**config.mk**
```make
export PLATFORM = ihp-sg13g2
export DESIGN_NAME = stream_arbiter
export DESIGN_NICKNAME = d
export VERILOG_FILES = /design/src/rtl/stream_arb_pkg.sv /design/src/rtl/stream_arbiter_rr_pick.sv /design/src/rtl/stream_arbiter.sv
export SDC_FILE = /design/constraint.sdc
export NUM_CORES = 1
export LEC_CHECK = 0
export ABC_AREA = 1
export BUFFER_PORTS_ARGS = -buffer_cell sg13g2_buf_4
export CAP_MARGIN = 20
export CORE_MARGIN = 30
export CORE_UTILIZATION = 40
export DETAILED_ROUTE_END_ITERATION = 10
export GPL_ROUTABILITY_DRIVEN = 1
export PLACE_DENSITY = 0.73
export SKIP_LAST_GASP = 1
export SYNTH_ARGS = -nofsm -noshare
export SYNTH_HDL_FRONTEND = slang
export SYNTH_HIERARCHICAL = 1
export SYNTH_SLANG_ARGS = --single-unit
```
**constraint.sdc**
```tcl
create_clock -name clk -period 1.9 [get_ports clk]
set_input_delay 0 -clock clk [delete_from_list [all_inputs] [get_ports clk]]
set_output_delay 0 -clock clk [all_outputs]
set_load 0.02 [all_outputs]
```
**src/rtl/stream_arb_pkg.sv**
```systemverilog
// Shared types for the packet-granular stream arbiter: FSM states, header layout
// and the helper that packs a header word.
package stream_arb_pkg;

  localparam logic [7:0] HDR_MAGIC = 8'hA5;
  localparam int         GRANT_W   = 3;
  localparam int         SEQ_W     = 32;

  typedef enum logic [1:0] {
    IDLE    = 2'd0,
    HEADER  = 2'd1,
    PAYLOAD = 2'd2
  } arb_state_e;

  typedef struct packed {
    logic [7:0]       magic;
    logic [7:0]       src;
    logic [15:0]      rsvd;
    logic [SEQ_W-1:0] seq;
  } hdr_t;

  function automatic logic [63:0] make_header(input logic [GRANT_W-1:0] src,
                                              input logic [SEQ_W-1:0]   seq);
    hdr_t h;
    h.magic = HDR_MAGIC;
    h.src   = {5'b0, src};
    h.rsvd  = 16'h0000;
    h.seq   = seq;
    return h;
  endfunction

endpackage

```
**src/rtl/stream_arbiter_rr_pick.sv**
```systemverilog
// Combinational round-robin picker: first requesting source strictly after
// last_i, wrapping modulo NUM_SRC; last_i itself has the lowest priority.
module rr_pick
  import stream_arb_pkg::*;
#(
  parameter int NUM_SRC = 2
) (
  input  logic [NUM_SRC-1:0] req_i,
  input  logic [GRANT_W-1:0] last_i,
  output logic [GRANT_W-1:0] idx_o,
  output logic               found_o
);

  logic [7:0] req_ext;

  function automatic logic [GRANT_W-1:0] wrap_add(input logic [GRANT_W-1:0] base,
                                                  input int                 off);
    int sum;
    sum = int'(base) + off;
    return GRANT_W'(sum % NUM_SRC);
  endfunction

  assign req_ext = 8'(req_i);

  // Walk offsets from farthest to nearest so the nearest hit is the one kept.
  always_comb begin
    idx_o   = last_i;
    found_o = 1'b0;
    for (int off = NUM_SRC; off >= 1; off--) begin
      if (req_ext[wrap_add(last_i, off)]) begin
        idx_o   = wrap_add(last_i, off);
        found_o = 1'b1;
      end
    end
  end

endmodule

```
**src/rtl/stream_arbiter.sv**
```systemverilog
// Packet round-robin merge of NUM_SRC AXI-Stream sources into one 64-bit stream;
// every packet is preceded by a header word {magic, src, rsvd, seq}.
module stream_arbiter
  import stream_arb_pkg::*;
#(
  parameter int NUM_SRC    = 2,
  parameter int DATA_WIDTH = 64
) (
  input  logic                                 clk,
  input  logic                                 rst,
  input  logic                                 ena,
  input  logic                                 clear_counters,
  input  logic [NUM_SRC-1:0][DATA_WIDTH-1:0]   s_tdata,
  input  logic [NUM_SRC-1:0]                   s_tvalid,
  input  logic [NUM_SRC-1:0]                   s_tlast,
  output logic [NUM_SRC-1:0]                   s_tready,
  output logic [DATA_WIDTH-1:0]                m_tdata,
  output logic                                 m_tvalid,
  output logic                                 m_tlast,
  input  logic                                 m_tready,
  output logic                                 busy,
  output logic [GRANT_W-1:0]                   grant,
  output logic [NUM_SRC-1:0][SEQ_W-1:0]        seq_count,
  output arb_state_e                           dbg_state
);

  // Handshake: a beat moves on either side only in a cycle where valid and
  // ready are both high; valid never waits on ready, and a stalled beat
  // (valid high, ready low) keeps its data unchanged until it is taken.

  arb_state_e                     state_q, state_d;
  logic [GRANT_W-1:0]             grant_q, grant_d;
  logic [63:0]                    hdr_q, hdr_d;
  logic [NUM_SRC-1:0][SEQ_W-1:0]  seq_q, seq_d;

  logic [GRANT_W-1:0]             pick_idx;
  logic                           pick_found;
  logic [SEQ_W-1:0]               pick_seq;
  logic [DATA_WIDTH-1:0]          sel_data;
  logic                           sel_valid;
  logic                           sel_last;
  logic                           pkt_done;

  rr_pick #(
    .NUM_SRC (NUM_SRC)
  ) u_pick (
    .req_i   (s_tvalid),
    .last_i  (grant_q),
    .idx_o   (pick_idx),
    .found_o (pick_found)
  );

  always_comb begin : src_mux
    sel_data  = '0;
    sel_valid = 1'b0;
    sel_last  = 1'b0;
    pick_seq  = '0;
    for (int i = 0; i < NUM_SRC; i++) begin
      if (grant_q == GRANT_W'(i)) begin
        sel_data  = s_tdata[i];
        sel_valid = s_tvalid[i];
        sel_last  = s_tlast[i];
      end
      if (pick_idx == GRANT_W'(i)) begin
        pick_seq = seq_q[i];
      end
    end
  end

  // The header is captured at the grant decision so a clear_counters pulse
  // during a stalled header cannot change a word already on the bus.
  always_comb begin : fsm_comb
    state_d  = state_q;
    grant_d  = grant_q;
    hdr_d    = hdr_q;
    pkt_done = 1'b0;
    m_tdata  = '0;
    m_tvalid = 1'b0;
    m_tlast  = 1'b0;
    s_tready = '0;
    busy     = 1'b0;
    unique case (state_q)
      IDLE: begin
        if (ena && pick_found) begin
          grant_d = pick_idx;
          hdr_d   = make_header(pick_idx, pick_seq);
          state_d = HEADER;
        end
      end
      HEADER: begin
        busy     = 1'b1;
        m_tvalid = 1'b1;
        m_tdata  = DATA_WIDTH'(hdr_q);
        if (m_tready) begin
          state_d = PAYLOAD;
        end
      end
      PAYLOAD: begin
        busy     = 1'b1;
        m_tdata  = sel_data;
        m_tvalid = sel_valid;
        m_tlast  = sel_last;
        for (int i = 0; i < NUM_SRC; i++) begin
          if (grant_q == GRANT_W'(i)) begin
            s_tready[i] = m_tready;
          end
        end
        if (sel_valid && m_tready && sel_last) begin
          pkt_done = 1'b1;
          state_d  = IDLE;
        end
      end
      default: begin
        state_d = IDLE;
      end
    endcase
  end

  // A clear wins over an increment landing in the same cycle.
  always_comb begin : seq_comb
    seq_d = seq_q;
    if (clear_counters) begin
      seq_d = '0;
    end else if (pkt_done) begin
      for (int i = 0; i < NUM_SRC; i++) begin
        if (grant_q == GRANT_W'(i)) begin
          seq_d[i] = seq_q[i] + SEQ_W'(1);
        end
      end
    end
  end

  always_ff @(posedge clk) begin
    if (rst) begin
      state_q <= IDLE;
      grant_q <= GRANT_W'(NUM_SRC - 1);
      hdr_q   <= '0;
      seq_q   <= '0;
    end else begin
      state_q <= state_d;
      grant_q <= grant_d;
      hdr_q   <= hdr_d;
      seq_q   <= seq_d;
    end
  end

  assign grant     = grant_q;
  assign seq_count = seq_q;
  assign dbg_state = state_q;

endmodule
```
==> metrics, run 1 <==
run status complete, but fails checks; failing checks fanout limit; Metal3 wire length 16.9 mm; Routed Antenna Nets 0; most frequent cell after synthesis dfrbpq_1; DR iter-0 viols 427; clk slew on worst S/H paths 0.03 ns; Layout area overhead 56.2%; Vias 6713; Reg area 5050 sq um; skew final 0.00934 ns; post-synth top area cell dfrbpq_1; Final setup violation count 0; area of the multi-input gates 4880 sq um; crit path DAT 2.02 ns; Worst-Margin Slew 0.651 ns; yosys warns 4; Core Area 26400 sq um; fillers 1415; fraction of synthesized cell area in xor and xnor cells 0.00545; logic gate share of total power 0.127; Worst setup SP type register; final core utilization 0.630; synth cell count leaders dfrbpq_1, a22oi_1, nor2_1; DRT Metal2 WL 17.3 mm; Post-DP Area 15600 sq um; DPL Wire Length 30.2 mm; Sequential Power Share 0.535; pwr dens 341 nW/um^2; DRC viols 0; worst r2r src hdr_q[50]; final cell count without fillers 1215; max_cap viols 0; Final Hold Vio Count 0; complex-gate fraction of the synthesized area 0.210; worst slack, placed 0.0542 ns; CP startpoint hdr_q[50]; Leakage 731 nW; Sw Share 0.188; RSZ-0062 raised after global routing true; CTS Buffer Depth 2; final instance area 16700 sq um; largest net degree at the start of global routing 17; Die Area 49800 sq um; Crit Path Max Fanout 6; Inserted Diodes 0; Die Height 223 um; max-slew violation count 0; Yosys top cell area share 0.473; num tapcells 0; Port Buffer Count 274; peak supply drop 5.50 mV; clock share of power 0.338; H-Tree Depth 4; mux cell area share after synthesis 0; Worst Hold Class in2reg; Setup crit end seq_count[50]; largest family of logic cells by synthesized area simple AND/OR/NAND/NOR gates; Metal4 routed WL 1.11 mm; CTS tree done; Top FF cell, synth dfrbpq_1; CTS Root Buffer Type buf_8; Congestion Overflow GR 0; vias in the first global route 6644; Rows 43; Slew HR 0.740; first-pass GRT wire length 50.8 mm; Achievable Freq 539 MHz; min cycle time layout 1.86 ns; fin crit share 0.977; Setup Crit Path Kind reg2reg; Final Wtd Congestion 0.644; post-synthesis cell area 10700 sq um; overall routing resource usage 0.0908; post-synthesis simple-gate area fraction 0.239; Critical R2R Capture seq_count[50]; Die W 223 um; share of layout cells above drive strength 1 0.268; worst-skew pair later-pin latency 0.30 ns; placed cells 1170; Mean Syn Cell Area 14.0 sq um; CP Capture Type register; Starting Density 0.403; Tot Pwr 0.00568 W; number of max-fanout violations in the final report 1; nets 1345; initial antenna violation count 0; Critical Path RT 2.06 ns; register area share after synthesis 0.473; P_sw 0.00107 W; Via density 5.53; Worst Reg-to-Reg Cells 12; WL/cell 29.1 um; Post-Synthesis Cells 762; post-synthesis cell type count 26; clock sink count 103; num ports 275; First-pass DRT Iterations 6; Yosys reg bits 103; cell internal pwr 0.00461 W; WL final 35.3 mm; r2r setup slk 0.04 ns; final worst slack 0.0438 ns; cts bufs inserted 17; synth top area cells dfrbpq_1, a22oi_1, o21ai_1, nor2_1, nand2_1
[power groups by stage]
stage	clock (W)	combinational (W)	sequential, W
after CTS	0.00195	0.000709	0.00304
after floorplan	0	0.000336	0.00306
after global placement	0	0.000689	0.00306
final	0.00192	0.000722	0.00304
after detailed placement	0	0.000697	0.00307
after global routing	0.00202	0.000786	0.00304
[cell families after synthesis]
kind of cell | Yosys count
buffers and inverters | 120
other | 1
XOR/XNOR | 4
AND/OR/NAND/NOR | 306
AO/OA/AOI/OAI | 228
flip-flops | 103
[cells in the final DEF, fill, tap and decap left out, types with 4 or more instances in the layout]
cell / count
buf_2: 11
nand3_1: 17
and2_1: 6
buf_16: 16
a22oi_1: 96
nor4_1: 4
buf_4: 276
nor3_2: 10
a21oi_1: 53
nand4_1: 7
nor2b_1: 13
nand2_1: 84
o21ai_1: 77
nand2_2: 6
nor3_1: 55
inv_1: 76
dfrbpq_1: 103
dlygate4sd3_1: 5
buf_1: 84
tiehi: 103
nor2_1: 95
[layout make-up]
class	instances	share of cell area
clock buffer	17	0.0450
clock inverter	9	0.00294
inverter	69	0.0230
multi-input combinational	538	0.293
sequential	103	0.303
tie	103	0.0449
timing repair buffer	376	0.288
[how the worst min path moves through the flow]
stage | start | endpoint | slack [ns] | depth (start not counted)
2_1_floorplan | m_tready | dbg_state[1] | 0.11 | 2
3_3_place_gp | rst | dbg_state[0] | 0.16 | 2
3_5_place_dp | rst | dbg_state[0] | 0.17 | 2
4_1_cts | clear_counters | seq_count[52] | 0.0007 | 4
5_1_grt | ena | hdr_q[5] | 0.1 | 4
6_report | ena | hdr_q[5] | 0.08 | 4
[state kept, by name, indices dropped and copies added, names as in the netlist]
signal and flops:
grant 2, hdr_q 35, dbg_state 2, seq_count 64
[stage by stage]
stage	hold WS [ns]	setup TNS, ns
6_report	0.0836	0
5_1_grt	0.0997	-0.488
4_1_cts	0.000738	0
3_5_place_dp	0.165	0
3_3_place_gp	0.164	0
2_1_floorplan	0.114	0
[routing by layer]
metal | GRT usage | share of wire | vias to the layer above
Metal3 | 0.156 | 0.48 | 138
Metal4 | 0.000601 | 0.031 | 0
Metal2 | 0.212 | 0.49 | 3049
Metal1 | - | - | 3526
Metal5 | 0 | 0 | -
[worst max-delay path, stage by stage (launching register included)]
cell	delay, ns
dfrbpq_1	0.18
nor2_2	0.13
nand3_1	0.14
nand2_1	0.06
nand2_2	0.06
nor2_2	0.12
nand4_1	0.17
nor3_2	0.18
nand3_1	0.20
nor3_2	0.18
buf_1	0.12
nor2_1	0.04
nor3_1	0.11
[repair_timing]
item	4_1_cts	5_1_grt
hold endpoints to repair	8	1
pin swaps	0	12
setup buffers	0	14
setup endpoints to repair	8	37
cloned	0	0
hold buffers	4	1
gates resized for setup	3	11
Power figures use the tool's default switching activity.
==> run 2, diff against run 1 <==
CORE_UTILIZATION = 50   (was 40)
PLACE_DENSITY = 0.87   (was 0.73)
==> run 2 against run 1 <==
  * The run ends with fanout limit, setup timing unresolved
  * Worst hold slack worse by 0.024 ns
  * Clock skew is 0.0036 ns lower
  * Count of clock-buffer cells in the layout stayed put
  * Die area is 15% lower
  * Critical path depth is 1 higher
  * Fmax is 2.6% lower
  * Sequential power hardly changed
  * Largest power group unchanged
  * Highest routed layer is now Metal5
==> metrics, run 2 (synthesis results as in run 1) <==
final core utilization 0.801; Final Hold Vio Count 0; CP Capture Type register; P_sw 0.00106 W; failing checks fanout limit, setup timing; first-pass GRT wire length 50.1 mm; Routed Antenna Nets 0; Metal2 GRT Util 0.260; pwr dens 339 nW/um^2; initial antenna violation count 0; Critical R2R Capture seq_count[51]; Hold Path Depth 4; Vias 6979; num tapcells 0; crit path DAT 2.09 ns; cts bufs inserted 17; Final setup violation count 4; Die W 206 um; Worst Hold Class in2reg; Port Buffer Count 274; number of max-fanout violations in the final report 1; Inserted Diodes 0; nets 1353; CTS Root Buffer Type buf_8; fin crit share 1.00; RSZ-0062 raised after global routing true; r2r setup slk -0.006 ns; Top Usage Layer GRT Metal2; Die Area 42500 sq um; run status complete, but fails checks; CTS tree done; Setup Crit Path Kind reg2reg; worst r2r src grant[0]; Worst setup SP type register; worst-skew pair later-pin latency 0.30 ns; Post-DP Area 15600 sq um; CP startpoint grant[0]; DPL Wire Length 29.4 mm; CTS Buffer Depth 2; Crit Path Max Fanout 8; clk slew on worst S/H paths 0.03 ns; final instance area 16700 sq um; largest net degree at the start of global routing 17; overall routing resource usage 0.106; Rows 38; most common cell after layout, fill and taps aside buf_4; most frequent cells in the layout buf_4, tiehi, dfrbpq_1; skew final 0.00575 ns; Critical Path RT 2.08 ns; Slew HR 0.747; Final Wtd Congestion 0.638; max-slew violation count 0; logic gate share of total power 0.127; Hold WS 0.0596 ns; H-Tree Depth 4; Hold Crit Endpoint seq_count[14]; Sw Share 0.187; clock share of power 0.337; Layout area overhead 56.9%; Worst-Margin Slew 0.635 ns; num ports 275; Metal4 usage 0.00104; Core Area 20900 sq um; WL final 36.1 mm; Die Height 206 um; Achievable Freq 525 MHz; DR iter-0 viols 428; Worst Reg-to-Reg Cells 13; max FFs per register 64; Sequential Power Share 0.536; share of layout cells above drive strength 1 0.276; Via density 5.71; max_cap viols 0; cell internal pwr 0.00461 W; peak supply drop 12.7 mV; Starting Density 0.510; final worst slack -0.00641 ns; WL/cell 29.5 um; clock sink count 103; Congestion Overflow GR 0; min-delay src clear_counters; Leakage 405 nW; setup_tns -0.0197 ns; DRC viols 0; First-pass DRT Iterations 5; Metal3 usage 0.174; vias in the first global route 6604; min cycle time layout 1.91 ns
## run 2: cell types whose count changed in the layout (fill, tap and decap cells not counted), sizes merged
cell         delta
buf             +9
dlygate4sd3     -1
## run 2: worst max-delay path by stage
stage / end / slack, ns
after floorplan: seq_count[51] / 0.33
after global placement: seq_count[51] / 0.19
after detailed placement: seq_count[63] / 0.06
after CTS: m_tdata[29] / 0.02
after global routing: seq_count[51] / -0.12
final: seq_count[51] / -0.006
## run 2: routing by layer
metal | up-vias | wire, um
Metal2 | 3169 | 17900
Metal4 | 8 | 1440
Metal3 | 261 | 16700
Metal5 | - | 34
Metal1 | 3541 | -
## run 2: repair_timing
| item | CTS | global route |
|---|---|---|
| endpoints found under the setup margin | 10 | 41 |
| gates resized for setup | 3 | 21 |
| setup buffers | 5 | 20 |
| hold buffers | 4 | 0 |
| gates cloned | 0 | 0 |
| pin swaps | 3 | 14 |
| hold endpoints to repair | 7 | 0 |
## run 2: layout make-up
cell class,count,area [sq um]
clock buffers,17,749
clock inverters,9,49.0
fillers,854,4160
inverters,69,388
multi-input cells,538,4900
flip-flops and latches,103,5050
tie cells,103,748
repair buffers,384,4850
## run 2: power groups by stage
stage                     Combinational, W  Clock, W  Sequential (W)
after global routing              0.000786   0.00201         0.00305
after CTS                         0.000699   0.00193         0.00304
after detailed placement          0.000687         0         0.00307
final                             0.000722   0.00191         0.00304
after global placement            0.000673         0         0.00307
after floorplan                   0.000336         0         0.00306
## run 2: worst max-delay path, stage by stage, from the launching register on
cell	delay [ns]
dfrbpq_1	0.25
inv_1	0.09
nand3_1	0.11
nand2_1	0.07
nand2_2	0.07
nor2_2	0.14
nand4_1	0.19
nor3_2	0.21
nand3_1	0.20
nor3_2	0.15
buf_2	0.13
and2_1	0.10
nor2_1	0.04
nor2b_1	0.05
## run 2: metrics by stage
step	cells	total power (W)	setup WS (ns)
floorplan	864	0.00340	0.327
global placement	1168	0.00374	0.194
detailed placement	1168	0.00376	0.0578
CTS	1203	0.00567	0.0195
global route	1223	0.00584	-0.123
finish	1223	0.00567	-0.00641
==> run 3, diff against run 2 <==
--- a/config.mk
+++ b/config.mk
@@ -10,7 +10,7 @@
 export CAP_MARGIN = 20
-export CORE_MARGIN = 30
-export CORE_UTILIZATION = 50
+export CORE_MARGIN = 20
+export CORE_UTILIZATION = 45
 export DETAILED_ROUTE_END_ITERATION = 10
 export GPL_ROUTABILITY_DRIVEN = 1
-export PLACE_DENSITY = 0.87
+export PLACE_DENSITY = 0.83
 export SKIP_LAST_GASP = 1
==> constraint.sdc (replaced) <==
create_clock -name clk -period 1.75 [get_ports clk]
set_input_delay 0 -clock clk [delete_from_list [all_inputs] [get_ports clk]]
set_output_delay 0 -clock clk [all_outputs]
set_load 0.1 [all_outputs]
==> run 3 against run 2 <==
  * The flow still finishes with violations (fanout limit, setup timing)
  * Final area grew 2.4%
  * First-iteration DRC count shrank 2.3%
  * Power grew 13%
  * Highest routed layer unchanged
  * Sequential cell count is the same
  * Critical path depth grew 1
  * Count of clock-buffer cells in the layout grew 6
  * Routed wire length shrank 9.1%
  * Worst hold slack gained 0.028 ns
  * Global-route usage grew 0.39 points
  * Via count shrank 2.1%
==> metrics, run 3 (synthesis results as in run 1) <==
Congestion Overflow GR 0; WL final 32.8 mm; first-pass GRT wire length 46.4 mm; vias in the first global route 6513; clock sink count 103; min-delay src ena; Vias 6834; Worst-Margin Slew 0.303 ns; Critical R2R Capture seq_count[62]; max-slew violation count 0; clk slew on worst S/H paths 0.03 ns; Sequential Power Share 0.514; CP Capture Type register; pwr dens 376 nW/um^2; run status complete, but fails checks; Die Area 37600 sq um; share of layout cells above drive strength 1 0.304; Setup Crit Path Kind reg2reg; First-pass DRT Iterations 7; cell internal pwr 0.00508 W; Final Wtd Congestion 0.515; final cell count without fillers 1241; area of the multi-input gates 4980 sq um; Hold Crit Endpoint grant[0]; DR iter-0 viols 418; min cycle time layout 1.79 ns; CTS Root Buffer Type buf_8; fin crit share 1.02; Leakage 533 nW; Post-DP Area 15800 sq um; fillers 1029; Hold Path Depth 5; r2r setup slk -0.04 ns; Inserted Diodes 0; crit path DAT 1.98 ns; Port Buffer Count 274; Core Area 23200 sq um; nets 1365; final instance area 17100 sq um; CTS Buffer Depth 2; Crit Path Max Fanout 6; max_cap viols 0; Achievable Freq 558 MHz; initial antenna violation count 0; Final setup violation count 4; number of max-fanout violations in the final report 1; placed cells 1184; DPL Wire Length 26.8 mm; P_sw 0.00136 W; DRC viols 0; overall routing resource usage 0.110; largest net degree at the start of global routing 17; Die Height 194 um; setup_tns -0.131 ns; Final Hold Vio Count 0; H-Tree Depth 4; Routed Antenna Nets 0; max FFs per register 64; Worst Reg-to-Reg Cells 14; num tapcells 0; Die W 194 um; failing checks fanout limit, setup timing; skew final 0.00820 ns; Sw Share 0.211; most common cell after layout, fill and taps aside buf_4; Rows 40; final worst slack -0.0426 ns; worst-skew pair later-pin latency 0.30 ns; worst r2r src grant[1]; Reg area 5080 sq um; Via density 5.51; most frequent cells in the layout buf_4, tiehi, buf_1; peak supply drop 11.2 mV; Starting Density 0.459; logic gate share of total power 0.158; WL/cell 26.4 um; Worst setup SP type register; RSZ-0062 raised after global routing true; Slew HR 0.879; Worst Hold Class in2reg; Layout area overhead 60.7%; Hold WS 0.0875 ns; cts bufs inserted 17; clock share of power 0.329; CTS tree done; Critical Path RT 1.94 ns; num ports 275
[run 3: changes by cell type in the layout (fill, tap and decap cells not counted), sizes merged]
cell,previous run,this run
buf,397,413
dlygate4sd3,4,6
[run 3: through the flow]
stage                     utilization  power, W  setup slack (ns)
after floorplan                     -   0.00390           -0.0240
after global placement          0.678   0.00428            0.0854
after detailed placement        0.678   0.00429           -0.0230
after CTS                       0.720   0.00642            0.0127
after global routing            0.738   0.00663            -0.120
final                           0.738   0.00644           -0.0426
[run 3: critical path, stage by stage (launching register included)]
cell and delay [ns]:
dfrbpq_1 0.18, nor2_2 0.11, nand3_1 0.13, nand2_2 0.06, nand2_2 0.06, nor2_2 0.12, nand4_1 0.17, nor3_2 0.16
buf_2 0.13, nand2_2 0.10, nor3_2 0.19, nand2_2 0.10, buf_1 0.09, nand2_2 0.03, nor2_1 0.04
[run 3: how the worst max path moves through the flow]
stage	cells after the start	slack, ns	to	from
4_1_cts	10	0.01	m_tdata[26]	grant[1]
3_3_place_gp	12	0.09	seq_count[51]	grant[1]
5_1_grt	14	-0.12	seq_count[60]	grant[1]
6_report	14	-0.04	seq_count[62]	grant[1]
3_5_place_dp	12	-0.02	seq_count[51]	grant[1]
2_1_floorplan	4	-0.02	s_tready[0]	dbg_state[0]
[run 3: power groups by stage]
stage	sequential [W]	combinational [W]	clock [W]
after floorplan	0.00334	0.000553	0
after global placement	0.00333	0.000941	0
after detailed placement	0.00334	0.000952	0
after CTS	0.00331	0.000970	0.00215
after global routing	0.00331	0.00108	0.00224
final	0.00331	0.00101	0.00212
[run 3: layer usage]
metal | track usage | wire length (um) | vias to the layer above
Metal1 | - | - | 3574
Metal2 | 0.274 | 16400 | 3047
Metal3 | 0.177 | 15000 | 209
Metal4 | 0.00108 | 1350 | 4
Metal5 | 0 | 10 | -
[run 3: timing repair]
action                     CTS  global route
gates resized for setup      7            56
setup buffers                1            18
pin swaps                    1            12
hold buffers                 6             0
setup endpoints to repair   33            70
hold endpoints to repair    10             0
[run 3: final cells by class]
| cell class | instances | area share |
|---|---|---|
| Clock buffer | 23 | 0.0463 |
| Clock inverter | 9 | 0.00286 |
| Sequential cell | 103 | 0.297 |
| Timing Repair Buffer | 396 | 0.297 |
| Inverter | 69 | 0.0226 |
| Multi-Input combinational cell | 538 | 0.291 |
| Tie cell | 103 | 0.0436 |
